<file path="src/rtl/jpeg_rle_ctrl.sv">
`default_nettype none
// ---- jpeg_rle_ctrl: zigzag coefficients -> (run, size, amplitude) symbols with ZRL/EOB ---
// ---- rev 1.0 -------------------------------------------------------------------------------
module jpeg_rle_ctrl #(
  parameter int AMP_W = 12
) (
  input  logic             clk,
  input  logic             rst,
  input  logic             ena,
  input  logic [AMP_W-1:0] coef_in,
  input  logic             coef_valid,
  output logic             coef_ready,
  output logic [3:0]       sym_run,
  output logic [3:0]       sym_size,
  output logic [AMP_W-1:0] sym_amp,
  output logic             sym_eob,
  output logic             sym_valid,
  input  logic             sym_ready
);

  localparam logic [AMP_W-1:0] C_MIN_NEG = {1'b1, {(AMP_W-1){1'b0}}};
  localparam logic [AMP_W-1:0] C_MAX_POS = {1'b0, {(AMP_W-1){1'b1}}};

  typedef enum logic [1:0] {S_DC, S_AC, S_ZRL, S_EOB} state_t;

  state_t           state, state_n;
  logic [5:0]       idx, idx_n, zcnt, zcnt_n, lat_idx, lat_idx_n;
  logic [AMP_W-1:0] lat_coef, lat_coef_n;
  logic             emit, e_eob;
  logic [3:0]       e_run, e_size, in_size, lat_size;
  logic [AMP_W-1:0] e_amp, in_amp, lat_amp;
  logic             slot_free, in_fire, in_zero;

  // The most negative code is folded onto -(2^(AMP_W-1)-1) so its magnitude fits.
  function automatic logic [3:0] size_of(input logic [AMP_W-1:0] x);
    logic [AMP_W-1:0] m;
    logic [3:0]       s;
    m = x[AMP_W-1] ? ((x == C_MIN_NEG) ? C_MAX_POS : -x) : x;
    s = '0;
    for (int i = 0; i < AMP_W; i++)
      if (m[i]) s = 4'(i + 1);
    return s;
  endfunction

  function automatic logic [AMP_W-1:0] amp_of(input logic [AMP_W-1:0] x, input logic [3:0] s);
    logic [AMP_W-1:0] v;
    v = x[AMP_W-1] ? (((x == C_MIN_NEG) ? C_MIN_NEG + 1'b1 : x) - 1'b1) : x;
    return v & ~({AMP_W{1'b1}} << s);
  endfunction

  assign in_size  = size_of(coef_in);
  assign in_amp   = amp_of(coef_in, in_size);
  assign lat_size = size_of(lat_coef);
  assign lat_amp  = amp_of(lat_coef, lat_size);

  assign slot_free  = !sym_valid || sym_ready;
  assign coef_ready = ((state == S_DC) || (state == S_AC)) && slot_free;
  assign in_fire    = ena && coef_valid && coef_ready;
  assign in_zero    = (coef_in == '0);

  always_ff @(posedge clk or negedge rst) begin
    if (!rst)     state <= S_DC;
    else if (ena) state <= state_n;
  end

  always_comb begin
    state_n    = state;
    idx_n      = idx;
    zcnt_n     = zcnt;
    lat_idx_n  = lat_idx;
    lat_coef_n = lat_coef;
    emit       = 1'b0;
    e_run      = '0;
    e_size     = '0;
    e_amp      = '0;
    e_eob      = 1'b0;
    case (state)
      S_DC: if (in_fire) begin
        emit    = 1'b1;
        e_size  = in_size;
        e_amp   = in_amp;
        idx_n   = 6'd1;
        state_n = S_AC;
      end
      S_AC: if (in_fire) begin
        if (in_zero) begin
          if (idx == 6'd63) state_n = S_EOB;
          else begin
            zcnt_n = zcnt + 6'd1;
            idx_n  = idx + 6'd1;
          end
        end else if (zcnt < 6'd16) begin
          emit    = 1'b1;
          e_run   = zcnt[3:0];
          e_size  = in_size;
          e_amp   = in_amp;
          zcnt_n  = '0;
          idx_n   = idx + 6'd1;
          state_n = (idx == 6'd63) ? S_DC : S_AC;
        end else begin
          lat_coef_n = coef_in;
          lat_idx_n  = idx;
          state_n    = S_ZRL;
        end
      end
      S_ZRL: if (ena && slot_free) begin
        emit = 1'b1;
        if (zcnt >= 6'd16) begin
          e_run  = 4'd15;
          zcnt_n = zcnt - 6'd16;
        end else begin
          e_run   = zcnt[3:0];
          e_size  = lat_size;
          e_amp   = lat_amp;
          zcnt_n  = '0;
          idx_n   = lat_idx + 6'd1;
          state_n = (lat_idx == 6'd63) ? S_DC : S_AC;
        end
      end
      S_EOB: if (ena && slot_free) begin
        emit    = 1'b1;
        e_eob   = 1'b1;
        zcnt_n  = '0;
        idx_n   = '0;
        state_n = S_DC;
      end
      default: state_n = S_DC;
    endcase
  end

  always_ff @(posedge clk or negedge rst) begin
    if (!rst) begin
      idx       <= '0;
      zcnt      <= '0;
      lat_idx   <= '0;
      lat_coef  <= '0;
      sym_valid <= 1'b0;
      sym_run   <= '0;
      sym_size  <= '0;
      sym_amp   <= '0;
      sym_eob   <= 1'b0;
    end else if (ena) begin
      idx      <= idx_n;
      zcnt     <= zcnt_n;
      lat_idx  <= lat_idx_n;
      lat_coef <= lat_coef_n;
      if (emit) begin
        sym_valid <= 1'b1;
        sym_run   <= e_run;
        sym_size  <= e_size;
        sym_amp   <= e_amp;
        sym_eob   <= e_eob;
      end else if (sym_ready) begin
        sym_valid <= 1'b0;
      end
    end
  end

endmodule
`default_nettype wire

</file>
<file path="config.mk">
export PLATFORM = asap7
export DESIGN_NAME = jpeg_rle_ctrl
export DESIGN_NICKNAME = d
export VERILOG_FILES = /design/src/rtl/jpeg_rle_ctrl.sv
export SDC_FILE = /design/constraint.sdc
export NUM_CORES = 1
export LEC_CHECK = 0
export ABC_AREA = 1
export CAP_MARGIN = 30
export CORE_MARGIN = 3
export CORE_UTILIZATION = 58
export CORNER = BC
export DETAILED_ROUTE_END_ITERATION = 7
export DONT_BUFFER_PORTS = 1
export HOLD_SLACK_MARGIN = 10.0
export PLACE_DENSITY = 0.78
export SKIP_CTS_REPAIR_TIMING = 1
export SLEW_MARGIN = 10
export SYNTH_ARGS = -nofsm -noshare
export SYNTH_HDL_FRONTEND = slang
export SYNTH_SLANG_ARGS = --single-unit
export TNS_END_PERCENT = 10
</file>
<file path="constraint.sdc">
# times in ps, capacitances in fF
create_clock -name clk -period 300 [get_ports clk]
set_input_delay 60 -clock clk [delete_from_list [all_inputs] [get_ports clk]]
set_output_delay 60 -clock clk [all_outputs]
set_load 10 [all_outputs]
</file>
After elaboration in Yosys (flattened, before gate mapping)
Cells that the tools add are included.

word-level totals
  bits of input ports = 17
  output and inout port bits = 23
  logic and storage cells = 149
  flip-flop bits (word level) = 54

cells by class
  add/subtract/negate cells = 8
  muxes and demuxes = 88
  magnitude comparators = 2
  bitwise logic cells = 6
  shifts and indexed selects = 2
  reductions and logical operators = 18
  equality and inequality tests = 15

operators by type and width
  cell                                                                count
  2-to-1 mux 12 bit                                                   14
  2-to-1 mux 4 bit                                                    31
  2-to-1 mux 6 bit                                                    14
  case mux 12 bit (3 select lines)                                    1
  AND 12 bit                                                          2
  == test 12 bit (second input constant)                              2
  negator 12 bit                                                      2
  NOT 12 bit                                                          2
  case mux 6 bit (4 select lines)                                     1
  left shift 12 x 4 -> 12 bit (first input constant)                  2
  subtractor 12 x 1 -> 12 bit (second input constant)                 2
  2-to-1 mux 2 bit                                                    10
  adder 6 x 1 -> 6 bit (second input constant)                        3
  case mux 6 bit (3 select lines)                                     1
  AND reduction 7 bit                                                 2
  == test 6 bit (second input constant)                               2
  zero test 12 bit                                                    1
  2-to-1 mux 1 bit                                                    12
  case mux 4 bit (3 select lines)                                     1
  != test 2 bit (second input constant)                               5
  case mux 2 bit (4 select lines)                                     1
  case mux 4 bit (2 select lines)                                     1
  AND reduction 8 bit                                                 1
  greater-or-equal comparator 6 x 5 -> 1 bit (second input constant)  1
  17 further kinds                                                    25

Logic depth before layout (Yosys ltp)
Gate-level depths: netlist of the first run.

  word-level depth = 22
  depth in mapped cells = 16
  mapped depth without buffers = 16

Least setup slack after synthesis of the first run
No wires, ideal clock.

  kind = register -> register
  start = register lat_coef[0]
  end = register sym_amp[9]
  setup time = 15.4 ps
  arrival time = 274.1 ps
  stages on the path, launching flop included = 15
  path slack = 10.5 ps
  period minus slack after synthesis = 289.5 ps
  path through = DFFASRHQNx1 NAND2x2 NOR2x2 NAND2x2 NOR2x2 INVx3 NOR2x2 NAND2x2 OAI21x1 XOR2x2 NOR2x2 AOI21x1 INVx1 OR3x1 NAND3x1

on the way
  word-level cells in the longest chain between the ends = 21
  elaborated cells on any way between the ends = 25
  classes of those cells = 2 x add/sub; 1 x eq/ne; 1 x shift; 19 x mux; 2 x bitwise

ends and longest elaborated chain
  item                                              line    text
  start: declaration                                28      logic [AMP_W-1:0] lat_coef, lat_coef_n;
  start signal: assignment                          146     lat_coef <= lat_coef_n;
  negator 12 bit or == test 12 bit (tied branches)  38, 47
  2-to-1 mux 12 bit (2 in series)                   38      m = x[AMP_W-1] ? ((x == C_MIN_NEG) ? C_MAX_POS : -x) : x;
  2-to-1 mux 1 bit                                  41      if (m[i]) s = 4'(i + 1);
  2-to-1 mux 4 bit (11 in series)                   41
  left shift 12 x 4 -> 12 bit                       48      return v & ~({AMP_W{1'b1}} << s);
  NOT 12 bit                                        48
  AND 12 bit (*)                                    48
  2-to-1 mux 12 bit (*)                             108     if (zcnt >= 6'd16) begin
  2-to-1 mux 12 bit (*)                             106     S_ZRL: if (ena && slot_free) begin
  case mux 12 bit (3 select lines) (*)              77      case (state)
  end signal: assignment                            151     sym_amp <= e_amp;
  end: declaration                                  15      output logic [AMP_W-1:0] sym_amp,

Every way passes the cells marked *; elsewhere a longest branch is shown, timed or not.
A chain may end at the register's enable or synchronous reset.

Worst setup path in the final report of the first run
  start = register lat_coef[2]
  end = register sym_amp[1]

on the way
  word-level cells in the longest chain between the ends = 21
  elaborated cells on any way between the ends = 25
  classes of those cells = 2 x add/sub; 1 x eq/ne; 1 x shift; 19 x mux; 2 x bitwise

ends and longest elaborated chain
  item                                                     line
  branches (longest 17 deep; another with negator 12 bit)  -
  AND 12 bit (*)                                           48
  2-to-1 mux 12 bit (*)                                    108
  2-to-1 mux 12 bit (*)                                    106
  case mux 12 bit (3 select lines) (*)                     77

Every way passes the cells marked *.

==> metrics.txt, run 1 <==
root buffer cell=BUFx4; Num Clock Sinks=53; max-cap violation count=0; area of combinational cells with multiple inputs=41.3 um^2; post-synthesis cell type with the largest combined area=DFFASRHQNx1; first-pass GRT wire length=roughly 2300 um; area of the core=113 um^2; sequential fraction of the synthesis area=between 20 and 30%; Inserted Clock Buffers=5; per-cell routed wire length=just under 2 um; count of inserted antenna diode cells=0; crit share post-route=a little over nine tenths; commonest register cell after synthesis=DFFASRHQNx1; fraction of synthesis flops using an asynchronous set or reset pin=100%; number of top-level pins=40; fraction of final layout cells with drive strength greater than 1=~21%; required time at the endpoint of the critical path=approximately 330 ps; first drt pass iteration count=4; Detailed Place HPWL=~1200 um; CTS H-tree lvls=2; relative max-transition margin=between 30% and 40%; cell count after synthesis=566; dominant cells by area after synthesis=DFFASRHQNx1, AO21x1, NOR2x1; floorplan die width=about 17 um; total number of vias=a little under 5000; worst-case clock buffer depth=2; power density over the cells=roughly 16000 nW/um^2; signed area change from the synthesized netlist to the final layout=9.38%; Min-Delay Path Depth=1; Hold Fails Final Rpt=0; Total Wirelength=1410 um; Port Buffer Count=0; later-pin clock latency in the skew report=about 45 ps; number of standard-cell rows in the floorplan=39; worst hold slack across all endpoints=approximately 14 ps; total setup violations reported at the end of the flow=0; minimum setup slack after placement=roughly 8.5 ps; Yosys warning count=1; initial standard-cell utilization of the core=59.5%; leak pwr=roughly 42 nW; pins over their slew limit=0; number of nets in the layout=649; remaining antenna violation count=0; worst IR drop on VDD=~0.010 V; number of remaining DRC errors=0; TritonCTS clock tree=built; reg2reg start=lat_coef[2]; launch point of the critical path=lat_coef[2]; Critical Setup Path Class=flop to flop; most common library cells after synthesis=INVx1, AO21x1, NOR2x1, DFFASRHQNx1, NAND2x1; data arrival time of the critical path=around 320 ps; worst setup path endpoint=sym_amp[1]; Worst-path clk slew=~23 ps; vertical extent of the die=16.8 um; flop2flop setup slack=approximately 9.6 ps; Via density=6.95; final global-route overflow total=0; critical path startpoint category=flop; distinct cell type count of the synthesized netlist=39; HP Class=primary input to flop; sequential cell area=roughly 20 um^2; number of storage elements in the synthesis netlist=53; DIE AREA=between 200 and 300 um^2; synthesized area per cell=~0.12 um^2; highest net fanout along the worst path=6; FF-to-FF End=sym_amp[1]; Max Freq=3.44 GHz; Overall Global Routing Usage=between 6 and 7%; number of design-rule violations left by the first detailed-router iteration=150; setup slack of the critical path after layout=roughly 9.6 ps; number of fill cells in the layout=about 630; area share of the largest cell type after synthesis=29.8%; Cell Area, Synth=between 60 and 70 um^2; leading cell type by number of instances after synthesis=INVx1; final worst clock skew=roughly 4.6 ps; type of destination of the critical path=flop; vias in the first global route=around 4600; number of cells traversed by the worst register-to-register path=14; minimum clock period after layout=just under 300 ps; largest net degree at the start of global routing=54; Slew @ Worst Pin=196 ps; status=completed; final weighted congestion of routability-driven global placement=approximately 0.57
[per-layer routing]
metal	global-route usage (%)	vias up	wire length [um]
M1	-	1918	-
M4	2.69	30	166
M5	1.22	0	38
M6	0	0	0
M7	0	-	0
M3	13.0	276	735
M2	12.2	2716	469
[layout by cell type, fill, tap and decap left out, types with 2 or more instances in the layout]
cell and instances:
OR4x1 6, BUFx12 2, BUFx2 2, AO221x1 6, NOR2x1 56, NOR3x1 2
AND4x1 2, NAND3x1 2, OAI21x1 40, INVx2 5, AO21x1 57, OR2x2 2
AND3x1 25, AOI21x1 35, OA21x2 19, DFFASRHQNx1 53, NOR2x2 16, OA211x2 4
TIEHIx1 53, XOR2x2 10, AND2x2 28, BUFx4 5, INVx1 95, AOI22x1 2
NAND2x2 13, BUFx3 22, NAND2x1 49, AO32x1 4, INVx3 2, OAI22x1 4
OA22x2 3
[cell type report]
cell class / count / share of cell area (%)
clock buffers: 8 / 1.43
inverters: 102 / 6.24
multi-input cells: 393 / 56.0
flip-flops and latches: 53 / 27.3
well taps: 78 / 3.09
tie cells: 54 / 3.21
repair buffers: 23 / 2.71
[logic make-up after synthesis]
logic type | after synthesis | share of synthesized area [%]
XOR/XNOR | 11 | 2.62
AO/OA/AOI/OAI | 177 | 28.7
other | 2 | 0.130
buffers and inverters | 118 | 8.73
flip-flops | 53 | 29.8
AND/OR/NAND/NOR | 205 | 30.0
[sequential cells by signal, indices dropped and copies added, names as in the netlist]
| name | flops |
|---|---|
| lat_coef | 12 |
| sym_amp | 11 |
| idx | 6 |
| lat_idx | 6 |
| zcnt | 6 |
| sym_run | 4 |
| sym_size | 4 |
| state | 2 |
| sym_eob | 1 |
| sym_valid | 1 |
[stage by stage]
stage	TNS [ps]	util, %	cells	instance area (um^2)	total power, W
2_1_floorplan	0	-	618	69.6	0.000961
3_3_place_gp	0	63.9	700	72.3	0.00102
3_5_place_dp	0	63.9	700	72.3	0.00103
4_1_cts	0	64.9	708	73.4	0.00120
5_1_grt	-0.0200	65.1	711	73.6	0.00124
6_report	0	65.1	711	73.6	0.00120
[power breakdown]
part	switching, W	total, W	internal [W]	leakage (nW)
Sequential	0.0000412	0.000341	0.000300	5.87
Clock	0.0000850	0.000174	0.0000894	0.881
Combinational	0.000465	0.000684	0.000219	35.6
[worst min-delay path by stage]
stage                     slack (ps)     endpoint  startpoint
final                             14  lat_coef[3]  coef_in[3]
after global routing              12  lat_coef[3]  coef_in[3]
after CTS                         -5  lat_coef[8]         rst
after detailed placement          38   sym_run[1]  sym_run[1]
after global placement            38   sym_run[1]  sym_run[1]
after floorplan                   37   sym_run[0]  sym_run[0]
[worst max-delay path: stages, from the launching register on]
cell and delay (ps):
DFFASRHQNx1 50, NAND2x1 18, NOR2x2 18, NAND2x2 17, NOR2x2 13, INVx3 9, NOR2x2 10, NAND2x2 12
OAI21x1 14, XOR2x2 32, NOR2x2 17, NAND2x2 15, NOR2x2 14, AO21x1 23, NAND3x1 12
Note: power is estimated with default switching activity, not from simulation.
==> run 2: changes to the inputs <==
Settings changed: CORE_ASPECT_RATIO from default to 1.75.
==> run 2 against run 1 <==
Against the previous run: clock-buffer cell count down 2; hold slack better by 2.1 ps; maximum frequency rose by 0.54%; first-iteration DRC count shrank 22%; combinational power about the same; cell count grew 3.5%; routed wire length grew 2.9%; core utilization grew 1.5 points; non-clock buffer count up 1; global-route usage up 0.14 points.
==> metrics.txt, run 2 (synthesis gave the netlist of run 1 again) <==
Via density=6.59 (-5.1%); first-pass GRT wire length=2280 um (about the same); Total Wirelength=1450 um (+2.9%); Num Clock Sinks=53 (unchanged); TritonCTS clock tree=built; largest net degree at the start of global routing=54 (unchanged); wire length on M2=394 um (-16%); final standard cell count with taps included and fillers excluded=736 (+3.5%); Routed M4 length=158 um (-4.8%); fraction of power consumed by combinational cells=58.4% (+1.4 points); type of destination of the critical path=flop; root buffer cell=BUFx4; critical path startpoint category=flop; required time at the endpoint of the critical path=333 ps (about the same); switch share=50.5% (+1.2 points); number of design-rule violations left by the first detailed-router iteration=117 (-22%); proportion of power drawn by flip-flops and latches=29.1% (+0.7 points); area of the core=112 um^2 (-1.4%); crit share post-route=96.3% (-0.52 points); status=completed; net switching power of the design=0.000590 W (-0.23%); count of inserted antenna diode cells=0 (unchanged); per-cell routed wire length=1.97 um (-0.59%); Detailed Place HPWL=1250 um (+6.4%); worst-case clock buffer depth=2 (unchanged); internal power contribution=0.000579 W (-4.8%); Hold Fails Final Rpt=0 (unchanged); total number of vias=4853 (-1.8%); fraction of final layout cells with drive strength greater than 1=21.6% (+0.12 points); leak pwr=42.1 nW (-0.36%); data arrival time of the critical path=322 ps (about the same); Worst-path clk slew=21 ps (-2 ps); max-cap violation count=0 (unchanged); later-pin clock latency in the skew report=44 ps (about the same); Final Power=0.00117 W (-2.5%); Overall Global Routing Usage=6.17% (+0.14 points); M3 wire length=847 um (+15%); design area=74.2 um^2 (+0.79%); Inserted Clock Buffers=5 (unchanged); vertical extent of the die=20.3 um (+21%); HP Class=primary input to flop; CTS H-tree lvls=2 (unchanged); register with the most flip-flops=lat_coef; final weighted congestion of routability-driven global placement=0.594 (+3.7%); Port Buffer Count=0 (unchanged); minimum clock period after layout=289 ps (-1.57 ps); remaining antenna violation count=0 (unchanged); total negative slack for setup checks=0 ps (unchanged); first drt pass iteration count=4 (unchanged); floorplan die width=14.1 um (-16%); unrepaired setup endpoints after global routing=no; number of fill cells in the layout=631 (+0.80%); number of standard-cell rows in the floorplan=51 (+31%); worst IR drop on VDD=0.00585 V (-42%); total setup violations reported at the end of the flow=0 (unchanged); Max Freq=3.46 GHz (+0.54%); Slew @ Worst Pin=195 ps (-0.920 ps); initial standard-cell utilization of the core=60.4% (+0.86 points); number of remaining DRC errors=0 (unchanged); relative max-transition margin=39.2% (+0.29 points); final worst clock skew=2.99 ps (-1.61 ps); largest registers=lat_coef x12, sym_amp x11; pins over their slew limit=0 (unchanged); vias in the first global route=4559 (-0.85%); number of top-level pins=40 (unchanged); Critical Setup Path Class=flop to flop; highest net fanout along the worst path=6 (unchanged); commonest cells after routing, fill and taps aside=INVx1, AO21x1, NOR2x1; max FFs per register=12 (unchanged); number of nets in the layout=650 (+0.15%); relative contribution of the clock network to total power=12.5% (-2.0 points); power density over the cells=15700 nW/um^2 (-3.3%); final global-route overflow total=0 (unchanged); commonest non-fill, non-tap cell in the layout=INVx1; DP Area=73.2 um^2 (+1.2%); signed area change from the synthesized netlist to the final layout=10.2%; Placed Cells=726 (+3.7%); DIE AREA=286 um^2 (+1.8%)
==> run 2: critical path, stage by stage, from the launching register on <==
cell and delay [ps]:
DFFASRHQNx1 51, NAND2x2 18, NOR2x2 13, NAND2x2 15
NOR2x2 13, INVx3 9, NOR2x2 10, NAND2x2 13
OAI21x1 14, XOR2x2 34, NOR2x2 17, AOI21x1 22
OAI21x1 10, NOR2x1 13, AOI21x1 12, NAND2x2 8
==> run 2: through the flow <==
step	utilization, %	setup slack, ps	hold WS (ps)
after floorplan	-	10.5	36.9
after global placement	65.6	8.18	38.1
after detailed placement	65.6	4.83	38.6
after CTS	66.4	10.4	-2.47
after global routing	66.5	1.91	14.0
final	66.5	11.2	15.6
==> run 2: power by group through the flow <==
stage | combinational, W | sequential (W) | clock (W)
2_1_floorplan | 0.000621 | 0.000340 | 0
3_3_place_gp | 0.000673 | 0.000346 | 0
3_5_place_dp | 0.000677 | 0.000347 | 0
4_1_cts | 0.000679 | 0.000339 | 0.000148
5_1_grt | 0.000710 | 0.000344 | 0.000156
6_report | 0.000683 | 0.000340 | 0.000146
==> run 2: path summary, 6_finish.rpt <==
path	startpoint	end	slack, ps	depth (start not counted)
worst max register to register	lat_coef[0]	sym_amp[6]	11	15
worst max-delay path	lat_coef[0]	sym_amp[6]	11	15
min in group asynchronous	rst	lat_coef[8]	45	1
worst min register to register	sym_run[0]	sym_run[0]	39	1
max in group asynchronous	rst	sym_run[2]	217	1
worst min-delay path	coef_in[8]	lat_coef[8]	16	1
==> run 2: cell type report <==
cell class	instances	area, um^2	share of cell area, %
timing repair buffer	24	2.08	2.81
multi-input combinational	393	41.3	55.6
tie	54	2.36	3.18
sequential	53	20.1	27.1
tap	102	2.97	4.01
clock inverter	2	0.160	0.216
clock buffer	6	0.685	0.923
inverter	102	4.59	6.19
==> run 2: metal layers <==
layer  vias to the layer above  GRT usage [%]  part of all wire [%]
M6                           0              0                     0
M4                          37           2.86                    11
M1                        1920              -                     -
M3                         245           15.0                    58
M7                           -              0                     0
M5                           0           1.65                   3.6
M2                        2651           9.92                    27
==> run 3: changes to the inputs <==
Settings changed: CORE_UTILIZATION 58 to 60, PLACE_DENSITY 0.78 to 0.77.
Clock period 300 ps to 310 ps, I/O delays scaled along.
==> run 3 against run 2 <==
Against the previous run: sequential power shrank 3%; clock power shrank 7%; setup slack gained 1.1 ps; highest routed layer unchanged; routed wire length shrank 0.76%; via count shrank 0.21%; hold slack gained 1.8 ps; critical path depth shrank 1; die area shrank 2.1%; first-iteration DRC count shrank 11%; largest cell class unchanged.
==> metrics.txt, run 3 (synthesis gave the netlist of run 1 again) <==
relative max-transition margin=40.2% (+1.0 points); minimum clock period after layout=298 ps (+8.94 ps); final standard cell count with taps included and fillers excluded=726 (-1.4%); count of inserted antenna diode cells=0 (unchanged); vertical extent of the die=20.0 um (-1.2%); per-cell routed wire length=1.98 um (+0.61%); Max stage delay cell, worst path=DFFASRHQNx1; later-pin clock latency in the skew report=44 ps (about the same); type of destination of the critical path=flop; number of nets in the layout=641 (-1.4%); total negative slack for setup checks=0 ps (unchanged); register with the most flip-flops=lat_coef; pins over their slew limit=0 (unchanged); leak pwr=41.2 nW (-2.3%); number of standard-cell rows in the floorplan=51 (unchanged); HP Class=primary input to flop; largest net degree at the start of global routing=54 (unchanged); commonest cells after routing, fill and taps aside=INVx1, AO21x1, NOR2x1; worst IR drop on VDD=0.00404 V (-31%); Worst-path clk slew=21 ps (about the same); area of the core=109 um^2 (-2.0%); status=completed; Num Clock Sinks=53 (unchanged); remaining antenna violation count=0 (unchanged); power density over the cells=15300 nW/um^2 (-3.1%); crit share post-route=96.1% (-0.22 points); vias in the first global route=4561 (+0.044%); highest net fanout along the worst path=6 (unchanged); DIE AREA=280 um^2 (-2.1%); Port Buffer Count=0 (unchanged); required time at the endpoint of the critical path=340 ps (+7 ps); data arrival time of the critical path=328 ps (+6 ps); fraction of final layout cells with drive strength greater than 1=20.4% (-1.3 points); largest registers=lat_coef x12, sym_amp x11; kind of cell adding the most delay to the critical path=simple AND/OR/NAND/NOR gates; number of cells traversed by the worst register-to-register path=14 (-1); Detailed Place HPWL=1240 um (-0.48%); number of top-level pins=40 (unchanged); delay of the slowest critical-path stage=52 ps (about the same); CTS H-tree lvls=2 (unchanged); number of remaining DRC errors=0 (unchanged); commonest non-fill, non-tap cell in the layout=INVx1; worst hold slack across all endpoints=17.4 ps (+1.77 ps); initial standard-cell utilization of the core=61.6% (+1.2 points); signed area change from the synthesized netlist to the final layout=9.03%; Slew @ Worst Pin=191 ps (-3.29 ps); critical path startpoint category=flop; max FFs per register=12 (unchanged); first-pass GRT wire length=2280 um (about the same); Most Frequent Cell on Critical Path=NOR2x2; number of fill cells in the layout=637 (+0.95%); total number of vias=4843 (-0.21%); root buffer cell=BUFx4; max-cap violation count=0 (unchanged); Total Wirelength=1440 um (-0.76%); count of buffering cells on the critical path with inverters included=2 (+1); floorplan die width=14.0 um (-0.97%); unrepaired setup endpoints after global routing=no; final weighted congestion of routability-driven global placement=0.581 (-2.1%); first drt pass iteration count=4 (unchanged); Via density=6.67 (+1.2%); Inserted Clock Buffers=5 (unchanged); Placed Cells=718 (-1.1%); critical path depth=14 (-1); final global-route overflow total=0 (unchanged); TritonCTS clock tree=built; Max Freq=3.36 GHz (-3.0%); Overall Global Routing Usage=6.22% (+0.047 points); final worst clock skew=3.17 ps (+0.182 ps); Critical Setup Path Class=flop to flop; worst-case clock buffer depth=2 (unchanged); number of design-rule violations left by the first detailed-router iteration=104 (-11%); Min-Delay Path Depth=1 (unchanged); Hold Fails Final Rpt=0 (unchanged); list of cells traversed by the critical path=NAND2x2 -> NOR2x2 -> NAND2x2 -> NOR2x2 -> INVx3 -> NOR2x2 -> NAND2x2 -> OAI21x1 -> XOR2x2 -> NOR2x2 -> AOI21x1 -> INVx1 -> OR3x1 -> NAND3x1; total setup violations reported at the end of the flow=0 (unchanged)
## run 3: path summary, 6_finish.rpt
kind                              from          end  slack, ps
min                         coef_in[8]  lat_coef[8]         17
max                        lat_coef[1]   sym_amp[9]         12
min reg2reg                 sym_run[1]   sym_run[1]         39
min in group asynchronous          rst  lat_coef[6]         48
max reg2reg                lat_coef[1]   sym_amp[9]         12
max in group asynchronous          rst      zcnt[1]        225
## run 3: power by group
part           switching [W]  leakage, nW  total [W]  internal, W
combinational       0.000449         34.7   0.000656     0.000207
clock              0.0000781        0.576   0.000136    0.0000577
sequential         0.0000387         5.87   0.000329     0.000290
total               0.000566         41.2    0.00112     0.000555
## run 3: final cells by class
cell class                      count  area (um^2)  share of cell area [%]
Tap cell                          102         2.97                    4.05
Timing Repair Buffer               15         1.36                    1.85
Tie cell                           54         2.36                    3.22
Clock buffer                        7        0.758                    1.03
Inverter                          102         4.59                    6.26
Sequential cell                    53         20.1                    27.4
Multi-Input combinational cell    393         41.3                    56.2
## run 3: metal layers
| metal | global-route usage (%) | up-vias | routed length, um |
|---|---|---|---|
| M7 | 0 | - | 0 |
| M6 | 0 | 0 | 0 |
| M1 | - | 1901 | - |
| M5 | 1.31 | 0 | 38 |
| M3 | 15.7 | 224 | 870 |
| M4 | 2.60 | 37 | 135 |
| M2 | 9.91 | 2681 | 397 |
## run 3: stage by stage
step                instance area, um^2  setup WS (ps)  utilization, %  power [W]
global placement                   72.6           17.5            66.4   0.000980
global route                       73.4          0.395            67.2    0.00116
floorplan                          69.6           20.5               -   0.000930
CTS                                73.3           12.1            67.1    0.00112
detailed placement                 72.6           14.0            66.4   0.000985
finish                             73.4           12.2            67.2    0.00112
